Note: the PDK is modified. The flow below ran on ASAP7 with modified .lib files, in which the cells' delays, pin capacitances and power were randomly rescaled. The results are therefore not those of the original ASAP7. The other PDK files (.lef, .gds, wire RC) are unchanged.

===== src/rtl/vcore_dec_disp_q.sv =====
// Decode-to-dispatch skid queue: DEPTH-entry circular FIFO with valid/ready
// on both sides, synchronous flush, occupancy, almost-full and high-water mark.

package vcore_dec_disp_pkg;
    typedef struct packed {
        logic [5:0]  opc;
        logic [4:0]  rd;
        logic [4:0]  rs1;
        logic [4:0]  rs2;
        logic [10:0] imm;
    } vcore_dec_disp_t;
endpackage

module vcore_dec_disp_q #(
    parameter  int DEPTH     = 2,
    parameter  int DATA_W    = $bits(vcore_dec_disp_pkg::vcore_dec_disp_t),
    parameter  int AFULL_LVL = DEPTH - 1,
    localparam int CNT_W     = $clog2(DEPTH + 1)
) (
    input  logic              clk,
    input  logic              rst_n,
    input  logic              flush,
    input  logic              valid_in,
    output logic              ready_out,
    input  logic [DATA_W-1:0] data_in,
    output logic              valid_out,
    input  logic              ready_in,
    output logic [DATA_W-1:0] data_out,
    output logic [CNT_W-1:0]  count,
    output logic              almost_full,
    output logic [CNT_W-1:0]  max_count
);

    localparam int PTR_W = (DEPTH > 1) ? $clog2(DEPTH) : 1;

    logic              push, pop;
    logic [CNT_W-1:0]  count_q, count_d;
    logic [CNT_W-1:0]  max_q, max_d;
    logic [PTR_W-1:0]  wr_ptr_q, wr_ptr_d;
    logic [PTR_W-1:0]  rd_ptr_q, rd_ptr_d;
    logic [DATA_W-1:0] mem_q [DEPTH];

    // Pointer advance with explicit wrap so non-power-of-2 depths work.
    function automatic logic [PTR_W-1:0] ptr_inc(input logic [PTR_W-1:0] p);
        return (p == PTR_W'(DEPTH - 1)) ? '0 : p + PTR_W'(1);
    endfunction

    // A full queue still accepts when the head leaves in the same cycle.
    assign ready_out   = ~flush & ((count_q != CNT_W'(DEPTH)) | ready_in);
    assign valid_out   = (count_q != '0);
    assign push        = valid_in & ready_out;
    assign pop         = valid_out & ready_in;
    assign data_out    = mem_q[rd_ptr_q];
    assign count       = count_q;
    assign max_count   = max_q;
    assign almost_full = (count_q >= CNT_W'(AFULL_LVL));

    // Next-state for occupancy, pointers and high-water mark.
    always_comb begin
        count_d  = count_q;
        wr_ptr_d = wr_ptr_q;
        rd_ptr_d = rd_ptr_q;
        if (flush) begin
            // A concurrent pop is simply absorbed by the reset of the pointers.
            count_d  = '0;
            wr_ptr_d = '0;
            rd_ptr_d = '0;
        end else begin
            if (push) wr_ptr_d = ptr_inc(wr_ptr_q);
            if (pop)  rd_ptr_d = ptr_inc(rd_ptr_q);
            case ({push, pop})
                2'b10:   count_d = count_q + CNT_W'(1);
                2'b01:   count_d = count_q - CNT_W'(1);
                default: count_d = count_q;
            endcase
        end
        max_d = (count_d > max_q) ? count_d : max_q;
    end

    // Control state; reset clears everything except the payload storage.
    always_ff @(posedge clk or negedge rst_n) begin
        if (!rst_n) begin
            count_q  <= '0;
            max_q    <= '0;
            wr_ptr_q <= '0;
            rd_ptr_q <= '0;
        end else begin
            count_q  <= count_d;
            max_q    <= max_d;
            wr_ptr_q <= wr_ptr_d;
            rd_ptr_q <= rd_ptr_d;
        end
    end

    // Payload storage: unreset, written only on an accepted push.
    always_ff @(posedge clk) begin
        if (push) mem_q[wr_ptr_q] <= data_in;
    end

endmodule

===== config.mk =====
export PLATFORM = asap7
export DESIGN_NAME = vcore_dec_disp_q
export DESIGN_NICKNAME = d
export VERILOG_FILES = /design/src/rtl/vcore_dec_disp_q.sv
export SDC_FILE = /design/constraint.sdc
export NUM_CORES = 1
export LEC_CHECK = 0
export BUFFER_PORTS_ARGS = -buffer_cell BUFx2_ASAP7_75t_R
export CORE_ASPECT_RATIO = 0.9
export CORE_MARGIN = 3
export CORE_UTILIZATION = 60
export CORNER = TC
export DETAILED_ROUTE_END_ITERATION = 6
export PLACE_DENSITY = 0.87
export SETUP_SLACK_MARGIN = 10.0
export SLEW_MARGIN = 25
export SYNTH_ARGS = -nofsm -noshare
export SYNTH_HDL_FRONTEND = slang
export SYNTH_SLANG_ARGS = --single-unit
export TC_NLDM_LIB_FILES = /design/modified/asap7sc7p5t_AO_RVT_TT_nldm_211120.lib /design/modified/asap7sc7p5t_INVBUF_RVT_TT_nldm_220122.lib /design/modified/asap7sc7p5t_OA_RVT_TT_nldm_211120.lib /design/modified/asap7sc7p5t_SIMPLE_RVT_TT_nldm_211120.lib /design/modified/asap7sc7p5t_SEQ_RVT_TT_nldm_220123.lib

===== constraint.sdc =====
# times in ps, capacitances in fF
create_clock -name clk -period 355 [get_ports clk]
set_input_delay 71 -clock clk [delete_from_list [all_inputs] [get_ports clk]]
set_output_delay 71 -clock clk [all_outputs]
set_load 3 [all_outputs]

===== asap7_excerpts/config.mk =====
# From asap7/config.mk (excerpt)
# A value set with ?= is a default, which the design's own settings replace.
export DONT_USE_CELLS          = *x1p*_ASAP7* *xp*_ASAP7*
export DONT_USE_CELLS          += SDF* ICG*
export IO_PLACER_H             ?= M4
export IO_PLACER_V             ?= M5
export MIN_ROUTING_LAYER       ?= M2
export MIN_CLK_ROUTING_LAYER   ?= M4
export MAX_ROUTING_LAYER       ?= M7

===== asap7_excerpts/tech.lef =====
# From asap7/lef/asap7_tech_1x_201209.lef (excerpt)
LAYER M1
  TYPE ROUTING ;
  DIRECTION VERTICAL ;
  PITCH 0.036 ;
  WIDTH 0.018 ;
END M1
LAYER M2
  TYPE ROUTING ;
  DIRECTION HORIZONTAL ;
  WIDTH 0.018 ;
  PITCH 0.045 0.036 ;
END M2
LAYER M3
  TYPE ROUTING ;
  DIRECTION VERTICAL ;
  PITCH 0.036 ;
  WIDTH 0.018 ;
END M3
LAYER M4
  TYPE ROUTING ;
  DIRECTION HORIZONTAL ;
  PITCH 0.048 ;
  WIDTH 0.024 ;
END M4
LAYER M5
  TYPE ROUTING ;
  DIRECTION VERTICAL ;
  PITCH 0.048 ;
  WIDTH 0.024 ;
END M5
LAYER M6
  TYPE ROUTING ;
  DIRECTION HORIZONTAL ;
  PITCH 0.064 ;
  WIDTH 0.032 ;
END M6
LAYER M7
  TYPE ROUTING ;
  DIRECTION VERTICAL ;
  PITCH 0.064 ;
  WIDTH 0.032 ;
  TYPE ROUTING ;
  DIRECTION VERTICAL ;
END M7
# From asap7/lef/asap7sc7p5t_28_R_1x_220121a.lef (excerpt)
SITE asap7sc7p5t
  CLASS CORE ;
  SIZE 0.054 BY 0.270 ;
END asap7sc7p5t

===== asap7_excerpts/setRC.tcl =====
# From asap7/setRC.tcl (excerpt)
# Resistance in kohm and capacitance in fF, per um of wire. Final timing uses extracted values instead.
set_layer_rc -layer M2 -resistance 4.62311E-02 -capacitance 1.84542E-01
set_layer_rc -layer M3 -resistance 3.63251E-02 -capacitance 1.53955E-01
set_layer_rc -layer M4 -resistance 2.03083E-02 -capacitance 1.89434E-01
set_layer_rc -layer M5 -resistance 1.93005E-02 -capacitance 1.71593E-01
set_layer_rc -layer M6 -resistance 1.18619E-02 -capacitance 1.76146E-01
set_layer_rc -layer M7 -resistance 1.25311E-02 -capacitance 1.47030E-01
set_wire_rc -signal -resistance 3.23151E-02 -capacitance 1.73323E-01
set_wire_rc -clock -resistance 5.13971E-02 -capacitance 1.44549E-01

===== asap7_excerpts/modified/cells.lib =====
/* modified .lib (not the original values) */
/* An excerpt, not the whole library; the values are the modified ones that the flow read. Cells:
   for some kinds of gate, the type with the most instances after synthesis (run 1). It also covers
   part of the worst setup path after synthesis (run 1). Some of that path's arcs have their delay
   table, with only the index points near the path's slews and loads. Further tables are examples,
   with their first few index points only. All files have the units and conditions of the first.
   Other cells, attributes and tables are omitted. */
/* /design/modified/asap7sc7p5t_AO_RVT_TT_nldm_211120.lib (modified) */
library (asap7sc7p5t_AO_RVT_TT_nldm_211120) {
  delay_model : table_lookup;
  capacitive_load_unit (1,ff);
  leakage_power_unit : "1pW";
  time_unit : "1ps";
  voltage_unit : "1V";
  nom_voltage : 0.7;
  lu_table_template (delay_template_7x7_x1) {
    variable_1 : input_net_transition;
    variable_2 : total_output_net_capacitance;
  }
  cell (AO21x2_ASAP7_75t_R) {
    area : 0.10206;
    leakage_power () {
      value : 121.124;
    }
    pin (Y) {
      direction : output;
      function : "(A1 * A2) + (B)";
      timing () {
        related_pin : "A1";
        timing_sense : positive_unate;
        timing_type : combinational;
        cell_rise (delay_template_7x7_x1) {
          index_1 ("5, 10");
          index_2 ("1.44, 2.88, 5.76");
          values ( \
            "10.5478, 12.4509, 15.755", \
            "11.1437, 13.0434, 16.3479" \
          );
        }
      }
    }
    pin (A1) {
      direction : input;
      capacitance : 0.65648;
    }
    pin (A2) {
      direction : input;
      capacitance : 0.674724;
    }
    pin (B) {
      direction : input;
      capacitance : 0.675486;
    }
  }
}
/* /design/modified/asap7sc7p5t_INVBUF_RVT_TT_nldm_220122.lib (modified) */
library (asap7sc7p5t_INVBUF_RVT_TT_nldm_211120) {
  lu_table_template (delay_template_7x7_x1) {
    variable_1 : input_net_transition;
    variable_2 : total_output_net_capacitance;
  }
  cell (BUFx2_ASAP7_75t_R) {
    area : 0.0729;
    leakage_power () {
      value : 139.155;
    }
    pin (Y) {
      direction : output;
      function : "A";
    }
    pin (A) {
      direction : input;
      capacitance : 0.667849;
    }
  }
  cell (BUFx6f_ASAP7_75t_R) {
    area : 0.1458;
    pin (Y) {
      direction : output;
      function : "A";
      timing () {
        related_pin : "A";
        timing_sense : positive_unate;
        timing_type : combinational;
        cell_rise (delay_template_7x7_x1) {
          index_1 ("20, 40");
          index_2 ("5.76, 11.52, 23.04");
          values ( \
            "11.2874, 13.4503, 17.4994", \
            "13.8673, 16.0539, 20.1233" \
          );
        }
      }
    }
    pin (A) {
      direction : input;
      capacitance : 1.50359;
    }
  }
  cell (INVx1_ASAP7_75t_R) {
    area : 0.04374;
    leakage_power () {
      value : 60.879;
    }
    pin (Y) {
      direction : output;
      function : "!A";
    }
    pin (A) {
      direction : input;
      capacitance : 0.675722;
    }
  }
  cell (INVx5_ASAP7_75t_R) {
    area : 0.10206;
    pin (Y) {
      direction : output;
      function : "!A";
      timing () {
        related_pin : "A";
        timing_sense : negative_unate;
        timing_type : combinational;
        cell_rise (delay_template_7x7_x1) {
          index_1 ("40, 80");
          index_2 ("2.88, 5.76, 11.52");
          values ( \
            "12.8923, 17.1255, 23.5018", \
            "17.3226, 23.2431, 32.1152" \
          );
        }
      }
    }
    pin (A) {
      direction : input;
      capacitance : 3.16916;
    }
  }
}
/* /design/modified/asap7sc7p5t_OA_RVT_TT_nldm_211120.lib (modified) */
library (asap7sc7p5t_OA_RVT_TT_nldm_211120) {
  lu_table_template (delay_template_7x7_x1) {
    variable_1 : input_net_transition;
    variable_2 : total_output_net_capacitance;
  }
  power_lut_template (power_template_7x7_x1) {
    variable_1 : input_transition_time;
    variable_2 : total_output_net_capacitance;
  }
  cell (OA21x2_ASAP7_75t_R) {
    area : 0.10206;
    leakage_power () {
      value : 101.359;
    }
    pin (Y) {
      direction : output;
      function : "(A1 * B) + (A2 * B)";
      internal_power () {
        related_pin : "B";
        when : "(!A1 * A2)";
        rise_power (power_template_7x7_x1) {
          index_1 ("5, 10");
          index_2 ("1.44, 2.88, 5.76");
          values ( \
            "0.211107, 0.221309, 0.231659", \
            "0.206607, 0.216501, 0.227116" \
          );
        }
      }
    }
    pin (A1) {
      direction : input;
      capacitance : 0.704449;
    }
    pin (A2) {
      direction : input;
      capacitance : 0.742812;
    }
    pin (B) {
      direction : input;
      capacitance : 0.727271;
    }
  }
  cell (OA31x2_ASAP7_75t_R) {
    area : 0.2187;
    pin (Y) {
      direction : output;
      function : "(A1 * B1) + (A2 * B1) + (A3 * B1)";
      timing () {
        related_pin : "A2";
        timing_sense : positive_unate;
        timing_type : combinational;
        cell_rise (delay_template_7x7_x1) {
          index_1 ("5, 10, 20");
          index_2 ("2.88, 5.76");
          values ( \
            "21.2144, 25.9494", \
            "22.2591, 26.9887", \
            "24.435, 29.1669" \
          );
        }
      }
    }
    pin (A1) {
      direction : input;
      capacitance : 1.11983;
    }
    pin (A2) {
      direction : input;
      capacitance : 1.12562;
    }
    pin (A3) {
      direction : input;
      capacitance : 1.35082;
    }
    pin (B1) {
      direction : input;
      capacitance : 0.637286;
    }
  }
}
/* /design/modified/asap7sc7p5t_SIMPLE_RVT_TT_nldm_211120.lib (modified) */
library (asap7sc7p5t_SIMPLE_RVT_TT_nldm_211120) {
  lu_table_template (delay_template_7x7_x1) {
    variable_1 : input_net_transition;
    variable_2 : total_output_net_capacitance;
  }
  power_lut_template (power_template_7x7_x1) {
    variable_1 : input_transition_time;
    variable_2 : total_output_net_capacitance;
  }
  cell (AND3x1_ASAP7_75t_R) {
    area : 0.08748;
    leakage_power () {
      value : 84.6384;
    }
    pin (Y) {
      direction : output;
      function : "(A * B * C)";
      timing () {
        related_pin : "C";
        timing_sense : positive_unate;
        timing_type : combinational;
        cell_rise (delay_template_7x7_x1) {
          index_1 ("20, 40");
          index_2 ("1.44, 2.88");
          values ( \
            "21.1355, 25.7118", \
            "23.2609, 27.9059" \
          );
        }
      }
    }
    pin (A) {
      direction : input;
      capacitance : 0.507189;
    }
    pin (B) {
      direction : input;
      capacitance : 0.475593;
    }
    pin (C) {
      direction : input;
      capacitance : 0.474969;
    }
  }
  cell (NAND2x1_ASAP7_75t_R) {
    area : 0.08748;
    leakage_power () {
      value : 73.9008;
    }
    pin (Y) {
      direction : output;
      function : "(!A) + (!B)";
      timing () {
        related_pin : "B";
        timing_sense : negative_unate;
        timing_type : combinational;
        cell_fall (delay_template_7x7_x1) {
          index_1 ("5, 10");
          index_2 ("1.44, 2.88");
          values ( \
            "4.50308, 6.66702", \
            "5.34274, 7.49554" \
          );
        }
      }
      internal_power () {
        related_pin : "B";
        rise_power (power_template_7x7_x1) {
          index_1 ("5, 10");
          index_2 ("0.72, 1.44");
          values ( \
            "0.234613, 0.243946", \
            "0.225383, 0.232695" \
          );
        }
      }
    }
    pin (A) {
      direction : input;
      capacitance : 0.960478;
    }
    pin (B) {
      direction : input;
      capacitance : 0.960621;
    }
  }
  cell (NOR2x1_ASAP7_75t_R) {
    area : 0.08748;
    leakage_power () {
      value : 95.1928;
    }
    pin (Y) {
      direction : output;
      function : "(!A * !B)";
      timing () {
        related_pin : "A";
        timing_sense : negative_unate;
        timing_type : combinational;
        cell_rise (delay_template_7x7_x1) {
          index_1 ("5, 10");
          index_2 ("0.72, 1.44");
          values ( \
            "6.83716, 8.90402", \
            "7.94484, 10.028" \
          );
        }
      }
    }
    pin (A) {
      direction : input;
      capacitance : 0.881197;
    }
    pin (B) {
      direction : input;
      capacitance : 0.895118;
    }
  }
  cell (OR3x1_ASAP7_75t_R) {
    area : 0.08748;
    leakage_power () {
      value : 109.653;
    }
    pin (Y) {
      direction : output;
      function : "(A) + (B) + (C)";
      timing () {
        related_pin : "A";
        timing_sense : positive_unate;
        timing_type : combinational;
        cell_rise (delay_template_7x7_x1) {
          index_1 ("5, 10, 20");
          index_2 ("0.72, 1.44");
          values ( \
            "8.24891, 10.1463", \
            "9.28785, 11.1816", \
            "11.0703, 12.9687" \
          );
        }
      }
    }
    pin (A) {
      direction : input;
      capacitance : 0.556018;
    }
    pin (B) {
      direction : input;
      capacitance : 0.519878;
    }
    pin (C) {
      direction : input;
      capacitance : 0.520147;
    }
  }
  cell (TIEHIx1_ASAP7_75t_R) {
    area : 0.04374;
    leakage_power () {
      value : 0.745308;
    }
    pin (H) {
      direction : output;
      function : "1";
    }
  }
  cell (XOR2x2_ASAP7_75t_R) {
    area : 0.16038;
    leakage_power () {
      value : 268.01;
    }
    pin (Y) {
      direction : output;
      function : "(A * !B) + (!A * B)";
      timing () {
        related_pin : "A";
        timing_sense : positive_unate;
        timing_type : combinational;
        when : "!B";
        cell_rise (delay_template_7x7_x1) {
          index_1 ("5, 10, 20");
          index_2 ("1.44, 2.88, 5.76");
          values ( \
            "11.8706, 13.8838, 17.3341", \
            "12.4923, 14.5041, 17.9543", \
            "13.6449, 15.6473, 19.0856" \
          );
        }
      }
    }
    pin (A) {
      direction : input;
      capacitance : 0.856378;
    }
    pin (B) {
      direction : input;
      capacitance : 0.903989;
    }
  }
}
/* /design/modified/asap7sc7p5t_SEQ_RVT_TT_nldm_220123.lib (modified) */
library (asap7sc7p5t_SEQ_RVT_TT_nldm_220123) {
  lu_table_template (delay_template_7x7) {
    variable_1 : input_net_transition;
    variable_2 : total_output_net_capacitance;
  }
  power_lut_template (passive_power_template_7x1) {
    variable_1 : input_transition_time;
  }
  cell (DFFASRHQNx1_ASAP7_75t_R) {
    area : 0.37908;
    pin (QN) {
      direction : output;
      function : "IQN";
      timing () {
        related_pin : "CLK";
        timing_sense : non_unate;
        timing_type : rising_edge;
        cell_fall (delay_template_7x7) {
          index_1 ("5, 10");
          index_2 ("5.76, 11.52");
          values ( \
            "62.9033, 79.7628", \
            "64.2521, 81.1153" \
          );
        }
      }
    }
    pin (CLK) {
      direction : input;
      capacitance : 0.449012;
    }
    pin (D) {
      direction : input;
      capacitance : 0.544829;
    }
    pin (RESETN) {
      direction : input;
      capacitance : 0.717596;
    }
    pin (SETN) {
      direction : input;
      capacitance : 1.04707;
    }
    ff (IQN,IQNN) {
      clear : "!SETN";
      clocked_on : "CLK";
      next_state : "!D";
      preset : "!RESETN";
    }
  }
  cell (DFFHQNx1_ASAP7_75t_R) {
    area : 0.2916;
    leakage_power () {
      value : 172.303;
    }
    pin (QN) {
      direction : output;
      function : "IQN";
    }
    pin (CLK) {
      direction : input;
      capacitance : 0.460494;
      internal_power () {
        when : "(!D * !QN)";
        fall_power (passive_power_template_7x1) {
          index_1 ("5, 10, 20");
          values ( \
            "0.585314, 0.581813, 0.575796" \
          );
        }
      }
    }
    pin (D) {
      direction : input;
      capacitance : 0.542057;
    }
    ff (IQN,IQNN) {
      clocked_on : "CLK";
      next_state : "!D";
    }
  }
}

(results with the modified .lib)
Use of the excerpt's cells after synthesis (run 1)
{"cell": "NAND2x1", "n": 68, "total_area_um2": 5.949}
{"cell": "DFFHQNx1", "n": 64, "total_area_um2": 18.662}
{"cell": "INVx1", "n": 42, "total_area_um2": 1.837}
{"cell": "OA21x2", "n": 38, "total_area_um2": 3.878}
{"cell": "NOR2x1", "n": 33, "total_area_um2": 2.887}
{"cell": "AO21x2", "n": 28, "total_area_um2": 2.858}
{"cell": "BUFx2", "n": 10, "total_area_um2": 0.729}
{"cell": "DFFASRHQNx1", "n": 6, "total_area_um2": 2.274}
{"cell": "BUFx6f", "n": 6, "total_area_um2": 0.875}
{"cell": "AND3x1", "n": 5, "total_area_um2": 0.437}
{"cell": "OR3x1", "n": 2, "total_area_um2": 0.175}
{"cell": "OA31x2", "n": 1, "total_area_um2": 0.219}
{"cell": "XOR2x2", "n": 1, "total_area_um2": 0.160}
{"cell": "INVx5", "n": 1, "total_area_um2": 0.102}
{"cell": "TIEHIx1", "n": 1, "total_area_um2": 0.044}
{"cell": "types not in the excerpt (11)", "n": 55, "total_area_um2": 6.532}
{"cell": "total", "n": 361, "total_area_um2": 47.618}

Slew, load and delay along the worst setup path after synthesis (run 1)
No wires, ideal clock.
{"block": "synth_launch", "kind": "register to register", "launch_clock_arrival_ps": 0.0}
{"cell": "DFFASRHQNx1", "arc": "CLK->QN", "edges": "rise->fall", "input_transition_ps": 0.0, "fanout": 7, "output_load_fF": 7.38, "cell_delay_ps": 66.3, "out_arrival_ps": 66.3}
{"cell": "INVx5", "arc": "A->Y", "edges": "fall->rise", "input_transition_ps": 51.8, "fanout": 3, "output_load_fF": 4.62, "cell_delay_ps": 17.1, "out_arrival_ps": 83.4}
{"cell": "OA31x2", "arc": "A2->Y", "edges": "rise->rise", "input_transition_ps": 19.5, "fanout": 4, "output_load_fF": 5.09, "cell_delay_ps": 27.9, "out_arrival_ps": 111.3}
{"cell": "AND3x1", "arc": "C->Y", "edges": "rise->rise", "input_transition_ps": 20.5, "fanout": 2, "output_load_fF": 1.45, "cell_delay_ps": 21.2, "out_arrival_ps": 132.5}
{"cell": "BUFx3", "arc": "A->Y", "edges": "rise->rise", "input_transition_ps": 13.5, "fanout": 10, "output_load_fF": 12.31, "cell_delay_ps": 17.2, "out_arrival_ps": 149.8}
{"cell": "BUFx6f", "arc": "A->Y", "edges": "rise->rise", "input_transition_ps": 20.3, "fanout": 10, "output_load_fF": 9.59, "cell_delay_ps": 12.8, "out_arrival_ps": 162.5}
{"cell": "NAND2x1", "arc": "B->Y", "edges": "rise->fall", "input_transition_ps": 9.4, "fanout": 1, "output_load_fF": 1.59, "cell_delay_ps": 5.5, "out_arrival_ps": 168.0}
{"cell": "OAI21x1", "arc": "B->Y", "edges": "fall->rise", "input_transition_ps": 7.1, "fanout": 1, "output_load_fF": 0.54, "cell_delay_ps": 4.4, "out_arrival_ps": 172.4}
{"block": "synth_path_end", "arrival_time_ps": 172.4, "required_time_ps": 339.2, "path_slack_ps": 166.8}

(results with the modified .lib)
==> results of run 1 <==
==> power by group through the flow <==
stage / combinational (W) / clock (W) / sequential, W
finish: 0.000251 / 0.000153 / 0.000373
detailed placement: 0.000253 / 0 / 0.000382
CTS: 0.000254 / 0.000154 / 0.000373
floorplan: 0.000206 / 0 / 0.000377
global placement: 0.000251 / 0 / 0.000381
global route: 0.000266 / 0.000161 / 0.000376
==> cell usage after synthesis (all sizes together) <==
master and n:
OAI21 32, OA21 38, XOR2 1, AO21 34, INV 44, TIEHI 1
OA211 2, NAND2 68, AND4 1, AO221 1, AND3 5, NOR2 33
OR4 1, OA31 1, DFFHQN 64, OR3 2, BUF 24, AOI211 1
DFFASRHQN 6, AOI21 2
==> through the flow <==
stage | instance area (um^2) | total power [W] | hold slack (ps)
after floorplan | 47.8 | 0.000583 | 39.1
after global placement | 52.7 | 0.000631 | 39.8
after detailed placement | 52.7 | 0.000635 | 40.2
after CTS | 54.2 | 0.000782 | 25.7
after global routing | 54.2 | 0.000803 | 23.6
final | 54.2 | 0.000776 | 26.3
==> worst max-delay path, stage by stage (launching register included) <==
cell                     delay [ps]
DFFASRHQNx1_ASAP7_75t_R          49
BUFx3_ASAP7_75t_R                38
OA21x2_ASAP7_75t_R               27
BUFx2_ASAP7_75t_R                11
==> cells by family (layout without fill, tap and decap cells) <==
logic type / after synthesis / in the layout / share of synthesized area, %
other: 1 / 6 / 0.0919
buffers and inverters: 68 / 140 / 10.1
flip-flops: 70 / 70 / 44.0
AND/OR/NAND/NOR: 110 / 110 / 20.3
XOR/XNOR: 1 / 1 / 0.337
AO/OA/AOI/OAI: 111 / 111 / 25.2
==> metal layers <==
layer,vias up,track usage [%]
M7,-,0
M6,0,0
M5,0,2.50
M4,45,3.76
M3,134,8.20
M2,1614,9.70
M1,1283,-
==> sequential cells by signal, summed over array words and instances (netlist names) <==
name / count
mem_q: 64
count: 2
max_count: 2
rd_ptr_q: 1
wr_ptr_q: 1
==> worst max-delay path by stage <==
stage             start           end
3_5_place_dp      flush   mem_q[1][0]
2_1_floorplan  count[0]  mem_q[0][11]
3_3_place_gp      flush   mem_q[1][0]
4_1_cts        rd_ptr_q   data_out[5]
6_report       rd_ptr_q  data_out[15]
5_1_grt        rd_ptr_q  data_out[16]
==> layout make-up <==
| cell class | instances | area, um^2 |
|---|---|---|
| Fill cell | 418 | 21.5 |
| Tap cell | 60 | 1.75 |
| Multi-Input combinational cell | 222 | 21.8 |
| Clock buffer | 11 | 1.09 |
| Sequential cell | 70 | 20.9 |
| Clock inverter | 5 | 0.437 |
| Inverter | 44 | 2.00 |
| Timing Repair Buffer | 80 | 5.90 |
| Tie cell | 6 | 0.262 |
==> flow_summary.json, run 1 <==
{
  "result_of_the_run": "completed",
  "power_frac_seq_pct": 48.0,
  "clock_tree.htree_level_count": 3,
  "commonest_non_fill_non_tap_cell_in_the_layout": "BUFx2_ASAP7_75t_R",
  "hold_viol": 0,
  "clkPwrFrac_pct": 19.7,
  "start_util_pct": 62.9,
  "worst-r2r-setup-slack_ps": 121,
  "cts.root.buffer_cell": "BUFx2_ASAP7_75t_R",
  "m2Wirelength_um": 333,
  "p_leak_nw": 34.2,
  "fp.dieW_um": 15.4,
  "syn-instance-count": 361,
  "grt_setup_unrepaired": "no",
  "hold_removal_path_class": "input port to asynchronous set/reset pin",
  "first_global_vias": 2950,
  "crit-reg2reg-capture": "mem_q[1][22]",
  "routed-via-count": 3076,
  "power.combinational.fraction_pct": 32.3,
  "drt_first_pass_iters": 4,
  "max_clock_freq_mhz": 4220,
  "number_of_maximum_capacitance_violations": 0,
  "layout.nets": 470,
  "largest_cells_by_area_after_synthesis": "DFFHQNx1_ASAP7_75t_R (39%), NAND2x1_ASAP7_75t_R (12%), OA21x2_ASAP7_75t_R (8.1%)",
  "placementRows": 30,
  "finalSetupViolations": 0,
  "arrival_time_worst_endpoint_ps": 166,
  "timing.final.max_slew_violations": 0,
  "reg2reg_from": "count[0]",
  "netlist.top_cell.by_area": "DFFHQNx1_ASAP7_75t_R",
  "timing.final.crit_share_pct": 66.8,
  "dpl.cell_count": 482,
  "post_cts.resized_instances": 0,
  "floorplan.die.height_um": 14.5,
  "mean_area_per_synthesized_cell_um2": 0.132,
  "crit_path_end_kind": "output port",
  "placement.io_buffers": 75,
  "tritoncts.num_buffers": 9,
  "cts_hold_bufs": 0,
  "top_signal_layer_used": "M5",
  "gp_routability_congestion": 0.513,
  "global_route_wire_length_before_repair_um": 1420,
  "layout-drive-gt1-share_pct": 38.4,
  "critical_path.max_fanout": 50,
  "finClkSkew_ps": 3.89,
  "critical_path.startpoint_type": "flop",
  "grt_max_degree": 65,
  "slew_headroom_pct": 59.1,
  "cts_post_setup_buffers_inserted": 0,
  "swShare_pct": 32.6,
  "clock_tree_from_tritoncts": "done",
  "top_level_ports": 76,
  "drc_markers": 0,
  "cts_sinks": 70,
  "grt.overflow.total": 0,
  "fraction_of_synthesized_cell_area_taken_by_the_top_area_cell_type_pct": 39.2,
  "core_area_um2": 75.7,
  "die_footprint_um2": 222,
  "ctsLongestPathBuffers": 2,
  "fin_setup_tns_ps": 0,
  "insertedDiodeCount": 0,
  "avgViaCountPerCell": 6.18,
  "dp_hpwl_um": 675,
  "groute.usage.overall_pct": 4.87,
  "antenna_violating_nets_post_route": 0,
  "p_int_w": 0.000523,
  "rr_worst_depth": 6,
  "final_cell_mix": "BUFx2_ASAP7_75t_R (84), NAND2x1_ASAP7_75t_R (68), DFFHQNx1_ASAP7_75t_R (64)",
  "m4_length_um": 114,
  "final_cells": 498,
  "clk_pin_slew_worst_paths_ps": 20,
  "post_drt_wl_per_cell_um": 1.76,
  "m3RoutedLength_um": 365,
  "period_needed_ps": 237,
  "switching_power_w": 0.000253,
  "synth_warnings": 1,
  "worstSetupPathType": "flop to output port",
  "pwr_density_cell_nw_per_um2": 14300,
  "area_growth_pct": 13.8,
  "portion_of_the_post_synthesis_area_used_by_sequential_elements_pct": 44.0,
  "max_slew.worst_pin.slew_ps": 131,
  "synth_cell_area_um2": 47.6,
  "yosys.cell_types.count": 26,
  "drt_first_iter_violations": 58,
  "setup_slack_ps": 118,
  "peakVddDrop_uv": 4590,
  "clock_latency_ps": 33,
  "routed_wirelength_um": 877,
  "critical_path_required_ps": 284,
  "synth_seq_cells": 70,
  "pre_cts_slack_ps": 126,
  "layout.core_utilization_pct": 71.6
}
(Power assumes the default switching activity.)
==> run 2: changes to the inputs <==
--- a/config.mk
+++ b/config.mk
@@ -5,13 +5,14 @@
 export SDC_FILE = /design/constraint.sdc
 export NUM_CORES = 1
 export LEC_CHECK = 0
+export ABC_AREA = 1
 export BUFFER_PORTS_ARGS = -buffer_cell BUFx2_ASAP7_75t_R
 export CORE_ASPECT_RATIO = 0.9
 export CORE_MARGIN = 3
-export CORE_UTILIZATION = 60
+export CORE_UTILIZATION = 50
 export CORNER = TC
 export DETAILED_ROUTE_END_ITERATION = 6
-export PLACE_DENSITY = 0.87
+export PLACE_DENSITY = 0.78
 export SETUP_SLACK_MARGIN = 10.0
 export SLEW_MARGIN = 25
 export SYNTH_ARGS = -nofsm -noshare
==> constraint.sdc (replaced) <==
# times in ps, capacitances in fF
create_clock -name clk -period 215 [get_ports clk]
set_input_delay 43 -clock clk [delete_from_list [all_inputs] [get_ports clk]]
set_output_delay 43 -clock clk [all_outputs]
set_load 3 [all_outputs]
(results with the modified .lib)
==> flow_summary.json, run 2 <==
{
  "result_of_the_run": "completed",
  "portion_of_the_post_synthesis_area_used_by_sequential_elements_pct": 46.4,
  "grt.overflow.total": 0,
  "postSynth.topFlopCell": "DFFHQNx1_ASAP7_75t_R",
  "critical_path.max_fanout": 54,
  "final_cells": 502,
  "mean_area_per_synthesized_cell_um2": 0.127,
  "cts_hold_bufs": 1,
  "final_design_area_no_fill_um2": 53.1,
  "routed-via-count": 3170,
  "hold_viol": 0,
  "clk_pin_slew_worst_paths_ps": 18,
  "avgViaCountPerCell": 6.31,
  "dp_hpwl_um": 722,
  "power_frac_seq_pct": 41.7,
  "ctsLongestPathBuffers": 2,
  "drt_first_pass_iters": 4,
  "final_cell_mix": "BUFx2_ASAP7_75t_R (87), AO21x1_ASAP7_75t_R (64), DFFHQNx1_ASAP7_75t_R (64)",
  "worstSetupPathType": "flop to output port",
  "die_footprint_um2": 240,
  "drt_first_iter_violations": 50,
  "power_w": 0.00189,
  "netlist.top_cell.by_area": "DFFHQNx1_ASAP7_75t_R",
  "layout-drive-gt1-share_pct": 32.2,
  "max_slew.worst_pin.slew_ps": 80.6,
  "post_drt_wl_per_cell_um": 1.90,
  "area_growth_pct": 17.7,
  "fin_setup_tns_ps": 0,
  "finalHoldWorstSlack_ps": 7.94,
  "cts.root.buffer_cell": "BUFx2_ASAP7_75t_R",
  "slew_headroom_pct": 74.8,
  "start_util_pct": 52.3,
  "timing.final.max_slew_violations": 0,
  "floorplan.die.height_um": 15.0,
  "dpl.cell_count": 485,
  "fp.dieW_um": 16.0,
  "commonest_non_fill_non_tap_cell_in_the_layout": "BUFx2_ASAP7_75t_R",
  "cts_post_setup_buffers_inserted": 0,
  "arrival_time_worst_endpoint_ps": 169,
  "fraction_of_synthesized_cell_area_taken_by_the_top_area_cell_type_pct": 41.3,
  "clock_tree_from_tritoncts": "done",
  "core_area_um2": 86.3,
  "clkPwrFrac_pct": 11.4,
  "placementRows": 32,
  "top_level_ports": 76,
  "registers.top_by_ff_count": "mem_q",
  "pwr_density_cell_nw_per_um2": 35600,
  "postPlaceCellArea_um2": 51.8,
  "peakVddDrop_uv": 10300,
  "number_of_maximum_capacitance_violations": 0,
  "max_clock_freq_mhz": 4720,
  "gp_routability_congestion": 0.535,
  "layout.nets": 470,
  "antenna_violating_nets_post_route": 0,
  "yosys.cell_types.count": 22,
  "tritoncts.num_buffers": 9,
  "clock_tree.htree_level_count": 3,
  "power.combinational.fraction_pct": 46.9,
  "placement.io_buffers": 75,
  "p_leak_nw": 35.8,
  "synth_warnings": 1,
  "finClkSkew_ps": 3.21,
  "insertedDiodeCount": 0,
  "cts_sinks": 70,
  "routed_wirelength_um": 953,
  "global_route_wire_length_before_repair_um": 1500,
  "clock_latency_ps": 32,
  "grt_max_degree": 55,
  "post_cts.resized_instances": 0,
  "critical_path.startpoint_type": "flop",
  "switching_power_w": 0.000669,
  "first_global_vias": 3000,
  "p_int_w": 0.00122,
  "crit_path_end_kind": "output port",
  "hold_removal_path_class": "input port to asynchronous set/reset pin",
  "largest_cells_by_area_after_synthesis": "DFFHQNx1_ASAP7_75t_R (41%), AO21x1_ASAP7_75t_R (12%), NAND2x1_ASAP7_75t_R (8.5%)",
  "finalSetupViolations": 0,
  "syn-instance-count": 355,
  "grt_setup_unrepaired": "no",
  "critical_path_required_ps": 172,
  "drc_markers": 0,
  "swShare_pct": 35.4,
  "synth_cell_area_um2": 45.1,
  "timing.final.crit_share_pct": 98.5,
  "groute.usage.overall_pct": 4.77,
  "largest_register_ff_count": 64,
  "synth-async-reset-ratio_pct": 8.57,
  "netlist_top_cells_count": "AO21x1_ASAP7_75t_R (64), DFFHQNx1_ASAP7_75t_R (64), NAND2x1_ASAP7_75t_R (44), INVx1_ASAP7_75t_R (39), NOR2x1_ASAP7_75t_R (34)",
  "period_needed_ps": 212,
  "synth_seq_cells": 70
}
run 2: changes by cell type after synthesis, sizes merged, moves of 2 or more:
| cell | before | now |
|---|---|---|
| AND3 | 5 | 32 |
| AO21 | 34 | 64 |
| INV | 44 | 40 |
| NAND2 | 68 | 45 |
| NAND3 | 0 | 3 |
| OA21 | 38 | 33 |
| OA211 | 2 | 0 |
| OAI21 | 32 | 0 |
run 2: stage by stage:
step | setup slack, ps | utilization, %
CTS | 20.2 | 61.6
detailed placement | 32.4 | 60.0
finish | 3.20 | 61.6
global route | 11.4 | 61.6
global placement | 35.9 | 60.0
floorplan | 37.2 | -
run 2: power groups by stage:
stage | Sequential [W] | Combinational (W) | Clock [W]
after floorplan | 0.000799 | 0.000690 | 0
after global placement | 0.000800 | 0.000891 | 0
after detailed placement | 0.000801 | 0.000899 | 0
after CTS | 0.000788 | 0.000903 | 0.000220
after global routing | 0.000796 | 0.000938 | 0.000231
final | 0.000788 | 0.000887 | 0.000216
run 2: cells by family (layout without fill, tap and decap cells):
kind of cell | Yosys count | after routing | share of synthesized area [%]
flops | 70 | 70 | 46.4
other cells | 1 | 6 | 0.0969
compound gates | 101 | 101 | 21.0
simple gates | 117 | 117 | 23.4
buf+inv | 64 | 142 | 8.43
xor+xnor | 2 | 2 | 0.711
run 2: final timing paths:
check | endpoint | cells past startpoint | startpoint | slack [ps]
max | data_out[31] | 4 | rd_ptr_q | 3
min | count[1] | 2 | rst_n | 8
min in group clk | count[1] | 2 | flush | 18
max reg2reg | mem_q[1][25] | 7 | count[1] | 28
max in group asynchronous | wr_ptr_q | 2 | rst_n | 192
min reg2reg | max_count[0] | 3 | max_count[1] | 45
run 2: layer usage:
layer  track usage, %  vias to the layer above  wire length (um)
M7                  0                        -                 0
M4               3.72                       48               143
M1                  -                     1292                 -
M5               2.30                        0                65
M6                  0                        0                 0
M3               7.90                      158               379
M2               9.74                     1672               364
run 2: area by class of cell:
class	count	area (um^2)
Tap cell	64	1.87
Sequential cell	70	20.9
Tie cell	6	0.262
Fill cell	486	33.2
Timing Repair Buffer	86	6.65
Inverter	40	1.79
Multi-Input combinational cell	220	20.4
Clock buffer	13	1.06
Clock inverter	3	0.204
run 2: worst max-delay path, stage by stage (launching register included):
cell	delay (ps)
DFFASRHQNx1_ASAP7_75t_R	51
BUFx6f_ASAP7_75t_R	19
NOR2x1_ASAP7_75t_R	19
AO21x1_ASAP7_75t_R	13
BUFx2_ASAP7_75t_R	12
==> run 3: changes to the inputs <==
==> constraint.sdc (replaced) <==
# times in ps, capacitances in fF
create_clock -name clk -period 170 [get_ports clk]
set_input_delay 34 -clock clk [delete_from_list [all_inputs] [get_ports clk]]
set_output_delay 34 -clock clk [all_outputs]
set_load 3 [all_outputs]
(results with the modified .lib)
==> flow_summary.json, run 3 (synthesis gave the netlist of run 2 again) <==
{
  "final_cell_mix": "AO21x1_ASAP7_75t_R (64), DFFHQNx1_ASAP7_75t_R (64), BUFx2_ASAP7_75t_R (61)",
  "setup_slack_ps": -8.47,
  "core_area_um2": 86.3,
  "top_level_ports": 76,
  "grt_setup_unrepaired": "yes",
  "grt.overflow.total": 0,
  "floorplan.die.height_um": 15.0,
  "m3RoutedLength_um": 446,
  "placement.io_buffers": 75,
  "area_of_the_multi_input_gates_um2": 21.8,
  "result_of_the_run": "finished with violations",
  "worstSetupPathType": "flop to output port",
  "clock_tree_from_tritoncts": "done",
  "p_leak_nw": 45.2,
  "m4_length_um": 184,
  "period_needed_ps": 178,
  "timing.final.max_slew_violations": 0,
  "post_drt_wl_per_cell_um": 2.07,
  "finalHoldWorstSlack_ps": 4.80,
  "number_of_maximum_capacitance_violations": 0,
  "fp.dieW_um": 16.0,
  "critical_path.startpoint_type": "flop",
  "insertedDiodeCount": 0,
  "drt_first_iter_violations": 60,
  "area_growth_pct": 28.9,
  "layout-drive-gt1-share_pct": 40.1,
  "cts.root.buffer_cell": "BUFx2_ASAP7_75t_R",
  "clock_tree.htree_level_count": 3,
  "crit_path_end_kind": "output port",
  "global_route_wire_length_before_repair_um": 1550,
  "ff_latch_area_um2": 20.9,
  "arrival_time_worst_endpoint_ps": 144,
  "layout.nets": 488,
  "critical_path_required_ps": 136,
  "registers.top_by_ff_count": "mem_q",
  "layout.core_utilization_pct": 67.4,
  "hold_removal_path_class": "input port to asynchronous set/reset pin",
  "max_slew.worst_pin.slew_ps": 42.7,
  "hold_viol": 0,
  "n_fill_cell": 472,
  "critical_path_cell_list": "BUFx5, BUFx4f, NOR2x1, AO21x1, BUFx3",
  "antenna_violating_nets_post_route": 0,
  "power_w": 0.00263,
  "gp_routability_congestion": 0.513,
  "finalSetupViolations": 32,
  "first_global_vias": 2982,
  "drt_first_pass_iters": 3,
  "slew_headroom_pct": 86.7,
  "postPlaceCellArea_um2": 51.9,
  "critical-path-max-stage-delay_ps": 49,
  "failing_checks": "setup timing",
  "routed_wirelength_um": 1080,
  "avgViaCountPerCell": 6.36,
  "tritoncts.num_buffers": 9,
  "critical_path.max_fanout": 6,
  "drc_markers": 0,
  "dp_hpwl_um": 710,
  "final_design_area_no_fill_um2": 58.2,
  "start_util_pct": 52.3,
  "dpl.cell_count": 485,
  "timing.critical_path.slowest_stage_cell": "DFFASRHQNx1_ASAP7_75t_R",
  "clock_latency_ps": 33,
  "pwr_density_cell_nw_per_um2": 45200,
  "rr_worst_depth": 8,
  "m2Wirelength_um": 385,
  "finClkSkew_ps": 2.97,
  "cts_sinks": 70,
  "largest_register_ff_count": 64,
  "die_footprint_um2": 240,
  "placementRows": 32,
  "timing.final.crit_share_pct": 105,
  "reg2reg_from": "count[1]",
  "ctsLongestPathBuffers": 2,
  "clk_pin_slew_worst_paths_ps": 19,
  "peakVddDrop_uv": 14800,
  "groute.usage.overall_pct": 4.98,
  "grt_max_degree": 51,
  "routed-via-count": 3308,
  "final_cells": 520,
  "worstSetupStartpoint": "rd_ptr_q",
  "max_clock_freq_mhz": 5600
}
==> run 3: cell count changes in the layout (fill, tap and decap cells not counted), sizes merged <==
cell	before	now
BUF	99	115
INV	43	45
==> run 3: layer usage <==
| metal | vias up | track usage [%] |
|---|---|---|
| M7 | - | 0 |
| M6 | 0 | 0 |
| M5 | 2 | 2.04 |
| M4 | 42 | 4.21 |
| M3 | 229 | 7.96 |
| M2 | 1708 | 10.5 |
| M1 | 1327 | - |
==> run 3: worst max-delay path: cells and delay by family (launching register included) <==
kind            cells  cell delay [ps]
simple gates        1                8
buf+inv             3               40
flops               1               49
compound gates      1               12
==> run 3: area by class of cell <==
type	instances	area share, %
multi-input cells	220	37.4
flip-flops and latches	70	36.0
repair buffers	104	17.4
well taps	64	3.21
inverters	40	3.13
clock buffers	11	1.80
clock inverters	5	0.601
tie cells	6	0.451
==> run 3: through the flow <==
step | setup slack, ps | TNS (ps)
detailed placement | 1.30 | 0
CTS | -6.08 | -116
global route | -12.1 | -324
finish | -8.47 | -174
global placement | 3.72 | 0
floorplan | -6.98 | -199
==> run 3: path summary, 6_finish.rpt <==
check / slack, ps / to
setup / recovery: -8 / data_out[4]
min in group clk: 9 / count[1]
hold reg to reg: 45 / mem_q[0][19]
hold / removal: 5 / max_count[0]
setup reg to reg: 4 / mem_q[1][23]
max in group asynchronous: 151 / wr_ptr_q
==> run 3: power by group <==
group / leakage, nW / internal, W / switching, W
registers: 11.7 / 0.000872 / 0.000141
logic: 31.9 / 0.000701 / 0.000616
clock network: 1.64 / 0.000116 / 0.000184
total: 45.2 / 0.00169 / 0.000940
==> run 3: timing repair <==
item                       CTS  global route
pin swaps                    2            41
hold endpoints to repair     6             0
gates resized for setup     33            51
setup buffers                5             5
hold buffers                 2             0
cloned                       2             5
setup endpoints to repair  101            92
